[config.mk]
export PLATFORM = asap7
export DESIGN_NAME = blk_e611b6
export DESIGN_NICKNAME = d
export VERILOG_FILES = /design/src/rtl/name_pkg.sv /design/src/rtl/name_glyph_classify.sv /design/src/rtl/blk_e611b6.sv
export SDC_FILE = /design/constraint.sdc
export NUM_CORES = 1
export LEC_CHECK = 0
export BUFFER_PORTS_ARGS = -buffer_cell BUFx4_ASAP7_75t_R
export CAP_MARGIN = 20
export CORE_MARGIN = 1
export CORE_UTILIZATION = 50
export CORNER = WC
export DETAILED_ROUTE_END_ITERATION = 12
export PLACE_DENSITY_LB_ADDON = 0.08
export SLEW_MARGIN = 20
export SYNTH_ARGS = -nofsm -noshare
export SYNTH_HDL_FRONTEND = slang
export SYNTH_HIERARCHICAL = 1
export SYNTH_MINIMUM_KEEP_SIZE = 0
export SYNTH_SLANG_ARGS = --single-unit
[constraint.sdc]
# times in ps, capacitances in fF
create_clock -name clk -period 730 [get_ports clk]
set_input_delay 36.5 -clock clk [delete_from_list [all_inputs] [get_ports clk]]
set_output_delay 36.5 -clock clk [all_outputs]
set_load 10 [all_outputs]
[src/rtl/name_pkg.sv]
// Shared glyph codes, glyph ROM and target name sequence for the name recognizer.
package name_pkg;

  localparam int COL_W               = 6;
  localparam int COLS_PER_GLYPH_DEF  = 4;
  localparam int NAME_LEN_DEF        = 8;
  localparam int BUF_W               = COL_W * COLS_PER_GLYPH_DEF;

  typedef enum logic [2:0] {
    GLYPH_NONE    = 3'd0,
    GLYPH_D       = 3'd1,
    GLYPH_A       = 3'd2,
    GLYPH_S       = 3'd3,
    GLYPH_U       = 3'd4,
    GLYPH_K       = 3'd5,
    GLYPH_O       = 3'd6,
    GLYPH_INVALID = 3'd7
  } glyph_t;

  // Column 0 sits in the low bits so buffer[n] maps to bits [6n +: 6].
  localparam logic [BUF_W-1:0] ROM_D = {6'h1E, 6'h21, 6'h21, 6'h3F};
  localparam logic [BUF_W-1:0] ROM_A = {6'h3F, 6'h09, 6'h09, 6'h3F};
  localparam logic [BUF_W-1:0] ROM_S = {6'h3D, 6'h25, 6'h25, 6'h37};
  localparam logic [BUF_W-1:0] ROM_U = {6'h3F, 6'h20, 6'h20, 6'h3F};
  localparam logic [BUF_W-1:0] ROM_K = {6'h31, 6'h0A, 6'h04, 6'h3F};
  localparam logic [BUF_W-1:0] ROM_O = {6'h3F, 6'h21, 6'h21, 6'h3F};

  localparam glyph_t NAME_SEQ [NAME_LEN_DEF] = '{
    GLYPH_D, GLYPH_A, GLYPH_S, GLYPH_U, GLYPH_K, GLYPH_O, GLYPH_D, GLYPH_A
  };

  localparam logic [COL_W-1:0] SEPARATOR = 6'b000000;

endpackage

[src/rtl/name_glyph_classify.sv]
// Combinational exact-match lookup of a 4-column buffer against the glyph ROM.
module name_glyph_classify
  import name_pkg::*;
(
  input  logic [BUF_W-1:0] glyph_buf,
  output glyph_t           code
);

  always_comb begin
    code = GLYPH_INVALID;
    case (glyph_buf)
      ROM_D:   code = GLYPH_D;
      ROM_A:   code = GLYPH_A;
      ROM_S:   code = GLYPH_S;
      ROM_U:   code = GLYPH_U;
      ROM_K:   code = GLYPH_K;
      ROM_O:   code = GLYPH_O;
      default: code = GLYPH_INVALID;
    endcase
  end

endmodule

[src/rtl/blk_e611b6.sv]
// Serial column recognizer: pulses y when glyphs D-A-S-U-K-O-D-A arrive in order.
// Optional NAME_GLYPH_CODE_EN adds glyph_valid/glyph_code outputs per framed glyph.
module blk_e611b6
  import name_pkg::*;
#(
  parameter int COLS_PER_GLYPH = COLS_PER_GLYPH_DEF,
  parameter int NAME_LEN       = NAME_LEN_DEF
) (
  input  logic       clk,
  input  logic       rst_n,
  input  logic [5:0] a,
`ifdef NAME_GLYPH_CODE_EN
  output logic       glyph_valid,
  output logic [2:0] glyph_code,
`endif
  output logic       y
);

  localparam int CNT_W = $clog2(COLS_PER_GLYPH + 1);
  localparam int IDX_W = $clog2(NAME_LEN);
  localparam logic [CNT_W-1:0] CNT_FULL = CNT_W'(COLS_PER_GLYPH);
  localparam logic [IDX_W-1:0] IDX_LAST = IDX_W'(NAME_LEN - 1);

  logic [CNT_W-1:0] count_q;
  logic             ovf_q;
  logic [BUF_W-1:0] buf_q;
  logic [IDX_W-1:0] idx_q, idx_d;
  logic             y_q, hit;
  logic             is_sep, glyph_done;
  glyph_t           code_raw, code;

  name_glyph_classify u_classify (
    .glyph_buf (buf_q),
    .code      (code_raw)
  );

  assign is_sep     = (a == SEPARATOR);
  // Any separator that closes a non-empty frame produces a glyph verdict.
  assign glyph_done = is_sep && (count_q != '0);
  assign code       = (count_q == CNT_FULL && !ovf_q) ? code_raw : GLYPH_INVALID;

  always_comb begin
    idx_d = idx_q;
    hit   = 1'b0;
    if (glyph_done) begin
      if (code == NAME_SEQ[idx_q]) begin
        if (idx_q == IDX_LAST) begin
          idx_d = '0;
          hit   = 1'b1;
        end else begin
          idx_d = idx_q + 1'b1;
        end
      end else begin
        // A stray D may be the start of a fresh attempt.
        idx_d = (code == GLYPH_D) ? IDX_W'(1) : '0;
      end
    end
  end

  always_ff @(posedge clk or negedge rst_n) begin
    if (!rst_n) begin
      count_q <= '0;
      ovf_q   <= 1'b0;
      buf_q   <= '0;
      idx_q   <= '0;
      y_q     <= 1'b0;
    end else begin
      if (is_sep) begin
        count_q <= '0;
        ovf_q   <= 1'b0;
        buf_q   <= '0;
      end else if (count_q < CNT_FULL) begin
        buf_q[count_q*COL_W +: COL_W] <= a;
        count_q <= count_q + 1'b1;
      end else begin
        ovf_q <= 1'b1;
      end
      idx_q <= idx_d;
      y_q   <= hit;
    end
  end

  assign y = y_q;

`ifdef NAME_GLYPH_CODE_EN
  logic       glyph_valid_q;
  logic [2:0] glyph_code_q;

  always_ff @(posedge clk or negedge rst_n) begin
    if (!rst_n) begin
      glyph_valid_q <= 1'b0;
      glyph_code_q  <= 3'd0;
    end else begin
      glyph_valid_q <= glyph_done;
      if (glyph_done) glyph_code_q <= code;
    end
  end

  assign glyph_valid = glyph_valid_q;
  assign glyph_code  = glyph_code_q;
`endif

endmodule

==> flow_summary.rst, run 1 <==
.. list-table::
   :header-rows: 1

   * - Metric
     - Value
   * - Highest-count cells in the layout ignoring fill and taps
     - INVx1, DFFASRHQNx1, TIEHIx1
   * - Hold wc startpoint
     - a[1]
   * - First-pass GRT wire length
     - ~950 um
   * - Routed WL per cell
     - approximately 1.8 um
   * - Max-capacitance violation count
     - 0
   * - Worst supply voltage drop on vdd
     - ~1100 uV
   * - Slowest Stage Delay on Critical Path
     - approximately 110 ps
   * - Number of vias per cell after detailed routing
     - slightly below 7
   * - Total wirelength of the detailed-routed design
     - around 590 um
   * - Final setup violating endpoints
     - 0
   * - Clk pin slew, worst setup/hold paths
     - ~48 ps
   * - Hpwl dp
     - a little over 400 um
   * - Synth Area per Inst
     - 0.128 um^2
   * - Number of global-route vias before repair
     - roughly 2,000
   * - Synthesis warning total
     - 33
   * - Endpoint of the most critical register-to-register path
     - idx_q[0]$_DFFE_PN0P_
   * - Number of hold-repair buffers added at the cts stage
     - 3
   * - Number of iterations in the first detailed-routing pass
     - 3
   * - Cell family with most CP delay
     - simple AND/OR/NAND/NOR gates
   * - Final layout net count
     - roughly 280
   * - Combined buffer and inverter count along the critical path
     - 1
   * - Die boundary height
     - 9.77 um
   * - Area of the placeable core
     - approximately 60 um^2
   * - I/O pin count
     - 9
   * - Count of unique library cells instantiated by Yosys
     - 32
   * - Most common library cell in the layout ignoring fill and taps
     - INVx1
   * - Number of CTS-inserted buffers
     - 5
   * - CP arrival
     - around 720 ps
   * - Maximum buffer depth of the clock tree
     - 2
   * - Sum of routed wire segments on M2
     - around 230 um
   * - Proportion of synthesized flip-flops having asynchronous set or reset
     - 100%
   * - Clock insertion delay at the later pin of the skew report
     - 77 ps
   * - Tightest Pin Transition
     - approximately 210 ps
   * - Synthesized instance count
     - about 240
   * - Flop-to-flop setup slack
     - ~84 ps
   * - Type of the most critical hold path
     - in -> reg
   * - Full die area
     - between 90 and 100 um^2
   * - Cell depth of the worst flop-to-flop path
     - 11
   * - Placed inst area
     - 32.4 um^2
   * - Wire length on M3
     - ~310 um
   * - Largest net degree at the start of global routing
     - 33
   * - CP max stage cell
     - DFFASRHQNx1
   * - Proportion of synthesized chip area in sequential cells
     - 40.2%
   * - Number of nets still failing antenna checks after routing
     - 0
   * - Hold worst-path end
     - buf_q[1]$_DFFE_PN0P_
   * - Highest achievable clock rate
     - around 1500 MHz
   * - Required time reported for the critical path endpoint
     - between 800 and 900 ps
   * - Highest fanout seen on the critical path
     - 5
   * - Final design instance area without fill
     - between 30 and 40 um^2
   * - Standard-cell row count
     - 28
   * - Cell breakdown of the critical path
     - INVx1, AND4x1, AND5x1, AND5x1, AOI221x1, AND2x2, OR4x1, AO211x2, AO22x2, OA21x2, OA21x2
   * - Largest clock skew in the final design
     - roughly 6.8 ps
   * - Final worst-path cycle share
     - 88.4%
   * - Source of the worst register-to-register timing path
     - buf_q[19]$_DFFE_PN0P_
   * - Post-detailed-route DRC marker count
     - 0
   * - Initial standard-cell utilization of the core
     - 51.7%
   * - Post-CTS Setup Inserts
     - 0
   * - Iteration-0 DRC Markers
     - a little over 80
   * - Worst-case hold slack
     - between 20 and 30 ps
   * - Max-slew violation total from the final report
     - 0
   * - Final worst path period need
     - between 600 and 700 ps
   * - Die X
     - about 9.8 um
   * - Vias
     - 2,213
   * - Fraction of final layout cells with drive strength greater than 1
     - 26.9%
   * - PortBufs
     - 8
   * - Slew headroom
     - 34.9%
   * - Area Growth Syn to Fin
     - 12.1%
   * - Hold Fails Final Rpt
     - 0
   * - Post-synthesis cell area
     - approximately 30 um^2
   * - Result of the run
     - finished, final reports clean
   * - Startpoint-to-endpoint class of the critical path
     - reg -> reg
   * - CP startpoint kind
     - flip-flop
   * - Areal power density over the cells
     - about 5500 nW/um^2
   * - Post-Route Utilization
     - between 50% and 60%
   * - Total global routing overflow
     - 0
   * - Post_cts resized
     - 0
   * - RSZ-0062 raised after global routing
     - no
   * - Nature of the critical path endpoint
     - flip-flop
   * - H-Tree Depth
     - 2
   * - Antenna diode count
     - 0
   * - Num Clock Sinks
     - 32
   * - TritonCTS clock tree
     - done
   * - Static leakage power
     - 306 nW
   * - Worst Hold Depth
     - 3
   * - GRT Total Usage
     - around 7.8%
   * - Length of routed M4 wiring
     - about 46 um
   * - Clock root buffer
     - BUFx2
   * - Global placement routability congestion
     - approximately 0.56
   * - Most frequently used flop master after synthesis
     - DFFASRHQNx1
   * - Flop and latch count out of synthesis
     - 32
   * - Setup TNS Final
     - 0 ps
## worst register-to-register path: cells and delay by family, from the launching register on
kind,cells,stage delay (ps)
AND/OR/NAND/NOR,5,299
buffers and inverters,1,37
AO/OA/AOI/OAI,5,201
flip-flops,1,106
## flip-flops by register name, summed over array words and instances (netlist names)
signal / count
count_q: 3
buf_q: 24
y: 1
ovf_q: 1
idx_q: 3
## synth_stat cells (7+ instances only)
library cell   n  area (um^2)
INVx1         45         1.97
AND3x1        10        0.875
NOR2x1        22         1.92
OR4x1         15         1.53
AND5x1         7        0.816
BUFx2         16         1.17
AO21x1         7        0.612
AO22x1         8         1.05
OA21x2        10         1.02
DFFASRHQNx1   32         12.1
OA211x2       11         1.28
AND2x2        11        0.962
AND4x1        13         1.33
## per-stage QoR
stage	power, W	instances	worst slack [ps]
6_report	0.000186	327	84.5
5_1_grt	0.000193	327	66.4
4_1_cts	0.000186	322	83.6
3_5_place_dp	0.000158	311	93.3
3_3_place_gp	0.000158	311	91.1
2_1_floorplan	0.000157	266	120
## worst max-delay path by stage
| stage | to | slack [ps] | cells after the start | startpoint |
|---|---|---|---|---|
| 2_1_floorplan | idx_q[0]$_DFFE_PN0P_ | 120 | 11 | buf_q[18]$_DFFE_PN0P_ |
| 3_3_place_gp | idx_q[2]$_DFFE_PN0P_ | 91 | 11 | buf_q[18]$_DFFE_PN0P_ |
| 3_5_place_dp | idx_q[0]$_DFFE_PN0P_ | 93 | 11 | buf_q[18]$_DFFE_PN0P_ |
| 4_1_cts | idx_q[0]$_DFFE_PN0P_ | 84 | 11 | buf_q[19]$_DFFE_PN0P_ |
| 5_1_grt | idx_q[2]$_DFFE_PN0P_ | 66 | 11 | buf_q[19]$_DFFE_PN0P_ |
| 6_report | idx_q[0]$_DFFE_PN0P_ | 84 | 11 | buf_q[19]$_DFFE_PN0P_ |
## logic make-up (layout without fill, tap and decap cells)
| group | Yosys count | after routing | synth area share, % |
|---|---|---|---|
| and+or+nand+nor | 90 | 90 | 28.8 |
| AOI/OAI and AO/OA | 43 | 43 | 17.2 |
| DFF | 32 | 32 | 40.2 |
| buffers and inverters | 66 | 71 | 12.0 |
| xor gates and xnor gates | 3 | 3 | 1.59 |
| other | 1 | 32 | 0.145 |
## report_power, final
group	total, W	switching [W]	leakage [nW]	internal [W]
combinational	0.0000802	0.0000421	218	0.0000379
clock	0.0000274	0.0000142	12.4	0.0000131
sequential	0.0000788	0.0000150	75.2	0.0000637
total	0.000186	0.0000713	306	0.000115
## routing by layer
metal	share of wire (%)	vias up	track usage, %
M4	7.8	12	1.73
M1	-	842	-
M2	38	1243	17.4
M3	52	116	16.2
M7	0	-	0
M5	1.7	0	2.20
M6	0	0	0
## final cells by class
cell class | instances | area, um^2
clock inverter | 1 | 0.0729
inverter | 46 | 2.03
tie | 32 | 1.40
sequential | 32 | 12.1
fill | 339 | 24.6
clock buffer | 7 | 0.714
timing repair buffer | 17 | 1.47
multi-input combinational | 136 | 14.4
tap | 56 | 1.63
Note: power is estimated with default switching activity, not from simulation.
==> run 2, diff against run 1 <==
--- a/config.mk
+++ b/config.mk
@@ -5,6 +5,7 @@
 export SDC_FILE = /design/constraint.sdc
 export NUM_CORES = 1
 export LEC_CHECK = 0
+export ABC_AREA = 1
 export BUFFER_PORTS_ARGS = -buffer_cell BUFx4_ASAP7_75t_R
 export CAP_MARGIN = 20
 export CORE_MARGIN = 1
==> constraint.sdc (replaced) <==
# times in ps, capacitances in fF
create_clock -name clk -period 730 [get_ports clk]
set_input_delay 73 -clock clk [delete_from_list [all_inputs] [get_ports clk]]
set_output_delay 73 -clock clk [all_outputs]
set_load 10 [all_outputs]
==> flow_summary.rst, run 2 <==
.. list-table::
   :header-rows: 1

   * - Metric
     - Value
   * - CP arrival
     - 572 ps
   * - Final setup violating endpoints
     - 0
   * - Worst-case hold slack
     - roughly 10 ps
   * - Highest-count cells in the layout ignoring fill and taps
     - INVx1, NOR2x1, DFFASRHQNx1, TIEHIx1, NAND2x1
   * - GRT Total Usage
     - around 6.8%
   * - Top cells by instance count after synthesis
     - INVx1, NOR2x1, DFFASRHQNx1
   * - Length of routed M4 wiring
     - 27 um
   * - Number of iterations in the first detailed-routing pass
     - 4
   * - Final worst-path cycle share
     - between 70% and 80%
   * - Initial standard-cell utilization of the core
     - 51.7%
   * - Final standard cell count with taps included and fillers excluded
     - about 360
   * - Area of the placeable core
     - ~67 um^2
   * - Highest achievable clock rate
     - 1920 MHz
   * - Adder-cell share of the synthesized area
     - 0%
   * - Proportion of synthesized chip area in sequential cells
     - a little over a third
   * - Post-detailed-route DRC marker count
     - 0
   * - TritonCTS clock tree
     - done
   * - Number of CTS-inserted buffers
     - 5
   * - Hold Fails Final Rpt
     - 0
   * - Standard-cell row count
     - 30
   * - Register with the most flip-flops
     - buf_q
   * - Clk pin slew, worst setup/hold paths
     - ~45 ps
   * - Post-Route Utilization
     - a little under three fifths
   * - Number of cells in the design after placement
     - between 300 and 400
   * - Worst supply voltage drop on vdd
     - between 1000 and 1500 uV
   * - Cell taking the most area after synthesis
     - DFFASRHQNx1
   * - Slew headroom
     - between 40% and 50%
   * - Die X
     - ~10 um
   * - Largest clock skew in the final design
     - around 6 ps
   * - Max-slew violation total from the final report
     - 0
   * - Clock network fraction of total power
     - between 10% and 20%
   * - Startpoint-to-endpoint class of the critical path
     - reg -> reg
   * - Highest fanout seen on the critical path
     - 4
   * - Net switching component of the power
     - a little over 0.00009 W
   * - Count of unique library cells instantiated by Yosys
     - 33
   * - Post-CTS Setup Inserts
     - 0
   * - Number of nets still failing antenna checks after routing
     - 0
   * - Routed WL per cell
     - 1.52 um
   * - Clock root buffer
     - BUFx2
   * - Fraction of final layout cells with drive strength greater than 1
     - a little under a quarter
   * - Synthesis warning total
     - 33
   * - Largest net degree at the start of global routing
     - 33
   * - Dominant combinational cell family by area after synthesis
     - simple AND/OR/NAND/NOR gates
   * - Portion of total power attributed to sequential cells
     - between 30% and 40%
   * - Largest register FFs
     - 24
   * - Xor and xnor fraction of the mapped netlist area
     - between 1.5 and 2%
   * - Flop and latch count out of synthesis
     - 32
   * - CP startpoint kind
     - flip-flop
   * - Synth Area per Inst
     - 0.130 um^2
   * - Sum of routed wire segments on M2
     - between 200 and 250 um
   * - Total global routing overflow
     - 0
   * - Most frequently used flop master after synthesis
     - DFFASRHQNx1
   * - Iteration-0 DRC Markers
     - 30
   * - Library cell with the highest instance count after synthesis
     - INVx1
   * - Number of hold-repair buffers added at the cts stage
     - 0
   * - RSZ-0062 raised after global routing
     - no
   * - Die boundary height
     - 10.3 um
   * - Ranking of synthesized cells by area
     - DFFASRHQNx1, NOR2x1, NAND2x1, INVx1, NAND3x1
   * - Result of the run
     - finished, final reports clean
   * - First-pass GRT wire length
     - 941 um
   * - PortBufs
     - 8
   * - Global placement routability congestion
     - slightly above 0.5
   * - Proportion of netlist area held by the largest area contributor
     - a little over a third
   * - Final worst path period need
     - 521 ps
   * - Final layout net count
     - between 300 and 400
   * - Areal power density over the cells
     - ~5400 nW/um^2
   * - Nature of the critical path endpoint
     - flip-flop
   * - Largest regs
     - buf_q: 24 flops, count_q: 3 flops, idx_q: 3 flops
   * - Setup TNS Final
     - 0 ps
   * - Full die area
     - 107 um^2
   * - Power share of the combinational group
     - a little over half
   * - Type of the most critical hold path
     - in -> async
   * - Vias
     - approximately 2,100
   * - Int Pwr
     - between 0.0001 and 0.00015 W
   * - Maximum buffer depth of the clock tree
     - 2
   * - Number of vias per cell after detailed routing
     - 5.89
   * - Area share of and/or/nand/nor cells after synthesis
     - between 30% and 40%
   * - Required time reported for the critical path endpoint
     - about 800 ps
   * - Tightest Pin Transition
     - about 180 ps
   * - Total wirelength of the detailed-routed design
     - roughly 560 um
   * - Max-capacitance violation count
     - 0
   * - Hpwl dp
     - around 450 um
   * - Number of global-route vias before repair
     - ~1,900
   * - Static leakage power
     - approximately 340 nW
   * - Synthesized instance count
     - 268
   * - Most common library cell in the layout ignoring fill and taps
     - INVx1
   * - Wire length on M3
     - around 280 um
   * - Antenna diode count
     - 0
   * - Area Growth Syn to Fin
     - 10.3%
   * - H-Tree Depth
     - 2
   * - Post-synthesis cell area
     - around 35 um^2
   * - Post_cts resized
     - 0
   * - Compound-Gate Fraction of Synth Area
     - roughly 16%
   * - I/O pin count
     - 9
   * - Proportion of synthesized flip-flops having asynchronous set or reset
     - 100%
   * - Topmost layer with routed signal wires
     - M5
   * - Sw Ratio
     - roughly 44%
   * - Clock insertion delay at the later pin of the skew report
     - roughly 74 ps
   * - Num Clock Sinks
     - 32
[run 2: path summary, 6_finish.rpt]
path / startpoint / end / slack, ps / cells after the start
max reg2reg: buf_q[9]$_DFFE_PN0P_ / y$_DFF_PN0_ / 209 / 13
min in group clk: a[2] / buf_q[2]$_DFFE_PN0P_ / 37 / 2
max: buf_q[9]$_DFFE_PN0P_ / y$_DFF_PN0_ / 209 / 13
max in group asynchronous: rst_n / buf_q[0]$_DFFE_PN0P_ / 678 / 1
min: rst_n / buf_q[18]$_DFFE_PN0P_ / 10 / 1
min reg2reg: buf_q[4]$_DFFE_PN0P_ / buf_q[4]$_DFFE_PN0P_ / 99 / 2
[run 2: area by class of cell]
cell class	count	area [um^2]
Clock buffer	7	0.714
Multi-Input combinational cell	171	19.1
Inverter	54	2.55
Timing Repair Buffer	8	0.816
Tap cell	60	1.75
Sequential cell	32	12.1
Fill cell	380	28.9
Tie cell	32	1.40
[run 2: logic make-up after synthesis]
family / after synthesis
simple gates: 118
compound gates: 49
flops: 32
buf+inv: 64
other cells: 1
xor+xnor: 4
[run 2: through the flow]
| stage | worst slack, ps | power [W] | area [um^2] |
|---|---|---|---|
| CTS | 203 | 0.000209 | 38.4 |
| floorplan | 230 | 0.000178 | 36.2 |
| detailed placement | 210 | 0.000183 | 37.7 |
| global route | 174 | 0.000217 | 38.4 |
| global placement | 210 | 0.000183 | 37.7 |
| finish | 209 | 0.000208 | 38.4 |
[run 2: routing by layer]
metal,track usage (%),vias to the layer above
M5,1.74,0
M3,13.8,75
M4,1.45,12
M7,0,-
M1,-,875
M6,0,0
M2,16.2,1181
[run 2: worst max-delay path: stages (launching register included)]
cell,delay (ps)
DFFASRHQNx1,92
INVx1,40
NOR2x1,31
NAND2x1,37
NOR2x2,33
NAND3x2,36
NAND2x1,20
NOR2x1,20
OAI21x1,20
INVx1,19
NAND3x1,18
XOR2x2,48
NOR3x1,38
AND3x1,46
[run 2: power groups by stage]
stage / Sequential, W / Combinational (W) / Clock, W
detailed placement: 0.0000747 / 0.000109 / 0
global placement: 0.0000747 / 0.000109 / 0
finish: 0.0000734 / 0.000108 / 0.0000258
floorplan: 0.0000691 / 0.000109 / 0
global route: 0.0000744 / 0.000115 / 0.0000276
CTS: 0.0000735 / 0.000109 / 0.0000262
==> run 3, diff against run 2 <==
==> constraint.sdc (replaced) <==
# times in ps, capacitances in fF
create_clock -name clk -period 472 [get_ports clk]
set_input_delay 47.2 -clock clk [delete_from_list [all_inputs] [get_ports clk]]
set_output_delay 47.2 -clock clk [all_outputs]
set_load 10 [all_outputs]
==> flow_summary.rst, run 3 (same netlist as run 2, synthesis figures left out) <==
.. list-table::
   :header-rows: 1

   * - Metric
     - Value
   * - Result of the run
     - complete, but fails checks
   * - Violations in the final reports
     - setup timing
   * - Final standard cell count with taps included and fillers excluded
     - around 390
   * - Total global routing overflow
     - 0
   * - Largest clock skew in the final design
     - just over 6 ps
   * - Endpoint of the most critical register-to-register path
     - idx_q[0]$_DFFE_PN0P_
   * - H-Tree Depth
     - 2
   * - Global placement routability congestion
     - 0.520
   * - Largest register FFs
     - 24
   * - Maximum buffer depth of the clock tree
     - 2
   * - Clk pin slew, worst setup/hold paths
     - 47 ps
   * - Post-route worst setup slack
     - -30.2 ps
   * - Max-capacitance violation count
     - 0
   * - Area Growth Syn to Fin
     - 18.0%
   * - Setup TNS Final
     - -92.7 ps
   * - Largest regs
     - buf_q: 24 flops, count_q: 3 flops, idx_q: 3 flops
   * - Clock insertion delay at the later pin of the skew report
     - about 75 ps
   * - Type of the most critical hold path
     - in -> async
   * - Number of iterations in the first detailed-routing pass
     - 4
   * - Register with the most flip-flops
     - buf_q
   * - Post-detailed-route DRC marker count
     - 0
   * - Final worst path period need
     - roughly 500 ps
   * - I/O pin count
     - 9
   * - Nature of the critical path endpoint
     - flip-flop
   * - Number of vias per cell after detailed routing
     - slightly below 6
   * - Initial standard-cell utilization of the core
     - 51.7%
   * - Layout filler cell count
     - 400
   * - Clock root buffer
     - BUFx2
   * - Final setup violating endpoints
     - 4
   * - PortBufs
     - 8
   * - Startpoint-to-endpoint class of the critical path
     - reg -> reg
   * - GRT Total Usage
     - 7.12%
   * - Hpwl dp
     - about 470 um
   * - Hold Fails Final Rpt
     - 0
   * - First-pass GRT wire length
     - 979 um
   * - Highest-count cells in the layout ignoring fill and taps
     - NOR2x1, BUFx2, DFFASRHQNx1, TIEHIx1, INVx1
   * - CP arrival
     - between 500 and 600 ps
   * - Number of global-route vias before repair
     - ~2,100
   * - CP startpoint kind
     - flip-flop
   * - Die X
     - slightly above 10 um
   * - Routed WL per cell
     - approximately 1.5 um
   * - Antenna diode count
     - 0
   * - Placed inst area
     - approximately 40 um^2
   * - Full die area
     - between 100 and 150 um^2
   * - Final worst-path cycle share
     - 106%
   * - Iteration-0 DRC Markers
     - 25
   * - TritonCTS clock tree
     - done
   * - Areal power density over the cells
     - ~8600 nW/um^2
   * - Cell depth of the worst flop-to-flop path
     - 14
   * - Flop-to-flop setup slack
     - -30 ps
   * - Number of nets still failing antenna checks after routing
     - 0
   * - Source of the worst register-to-register timing path
     - buf_q[7]$_DFFE_PN0P_
   * - Highest fanout seen on the critical path
     - 3
   * - Most common library cell in the layout ignoring fill and taps
     - NOR2x1
   * - Standard-cell row count
     - 30
   * - Highest achievable clock rate
     - ~2000 MHz
   * - Slew headroom
     - 64.0%
   * - Die boundary height
     - roughly 10 um
   * - Number of cells in the design after placement
     - 381
   * - Num Clock Sinks
     - 32
   * - Fraction of final layout cells with drive strength greater than 1
     - 35.6%
   * - Static leakage power
     - ~390 nW
   * - Worst supply voltage drop on vdd
     - 1940 uV
   * - Max-slew violation total from the final report
     - 0
   * - Required time reported for the critical path endpoint
     - between 500 and 600 ps
   * - Vias
     - around 2,300
   * - Area of the placeable core
     - between 60 and 70 um^2
   * - Number of CTS-inserted buffers
     - 5
   * - Largest net degree at the start of global routing
     - 33
   * - Final design instance area without fill
     - about 40 um^2
   * - RSZ-0062 raised after global routing
     - yes
   * - Tightest Pin Transition
     - about 120 ps
   * - Final layout net count
     - between 300 and 400
   * - Total wirelength of the detailed-routed design
     - about 580 um
[run 3: changes by cell type in the layout (fill, tap and decap cells not counted), sizes merged]
cell and delta:
INV +1, BUF +29
[run 3: how the worst max path moves through the flow]
stage / startpoint / slack, ps / end / cells past startpoint
2_1_floorplan: buf_q[12]$_DFFE_PN0P_ / -6 / idx_q[0]$_DFFE_PN0P_ / 15
3_3_place_gp: buf_q[12]$_DFFE_PN0P_ / -25 / idx_q[2]$_DFFE_PN0P_ / 15
3_5_place_dp: buf_q[7]$_DFFE_PN0P_ / -32 / idx_q[0]$_DFFE_PN0P_ / 14
4_1_cts: buf_q[9]$_DFFE_PN0P_ / -33 / idx_q[0]$_DFFE_PN0P_ / 14
5_1_grt: buf_q[15]$_DFFE_PN0P_ / -51 / idx_q[0]$_DFFE_PN0P_ / 14
6_report: buf_q[7]$_DFFE_PN0P_ / -30 / idx_q[0]$_DFFE_PN0P_ / 14
[run 3: routing by layer]
layer	vias up	GRT usage [%]	routed length (um)
M2	1262	16.6	240
M7	-	0	0
M5	0	1.66	9
M3	77	14.6	299
M1	933	-	-
M6	0	0	0
M4	11	1.75	30
[run 3: area by class of cell]
| type | instances | area [um^2] | share of cell area, % |
|---|---|---|---|
| clock inverter | 1 | 0.0729 | 0.177 |
| sequential | 32 | 12.1 | 29.5 |
| tie | 32 | 1.40 | 3.41 |
| timing repair buffer | 37 | 2.95 | 7.17 |
| inverter | 54 | 2.77 | 6.74 |
| tap | 60 | 1.75 | 4.26 |
| multi-input combinational | 171 | 19.3 | 47.0 |
| clock buffer | 7 | 0.714 | 1.74 |
[run 3: stage by stage]
step                      total power (W)  util, %  worst slack (ps)  hold slack, ps
after floorplan                  0.000279        -             -5.79            19.0
after global placement           0.000307     58.9             -25.0            78.4
after detailed placement         0.000308     58.9             -32.4            78.6
after CTS                        0.000354     60.8             -33.4            5.95
after global routing             0.000369     61.0             -51.0            1.60
final                            0.000354     61.0             -30.2            4.78
[run 3: report_power, final]
group	switching, W	internal, W	total (W)
Clock	0.0000215	0.0000203	0.0000418
Combinational	0.000115	0.0000852	0.000201
Sequential	0.0000168	0.0000948	0.000112
[run 3: what timing repair did]
action | in CTS | in global routing
setup buffers | 3 | 1
resized for setup | 4 | 3
endpoints found under the hold margin | 32 | 0
setup endpoints to repair | 4 | 4
hold buffers | 1 | 0
pin swaps | 9 | 6
[run 3: worst max-delay path, cell delays in order (launching register included)]
cell and delay [ps]:
DFFASRHQNx1 103, INVx2 28, NOR2x2 24, NAND2x2 25, NOR2x2 35, NAND3x2 33, NAND2x1 20, NOR2x1 20
OAI21x1 20, INVx1 19, NAND3x1 18, XOR2x2 62, OR2x2 33, OAI21x1 15, AOI21x1 18
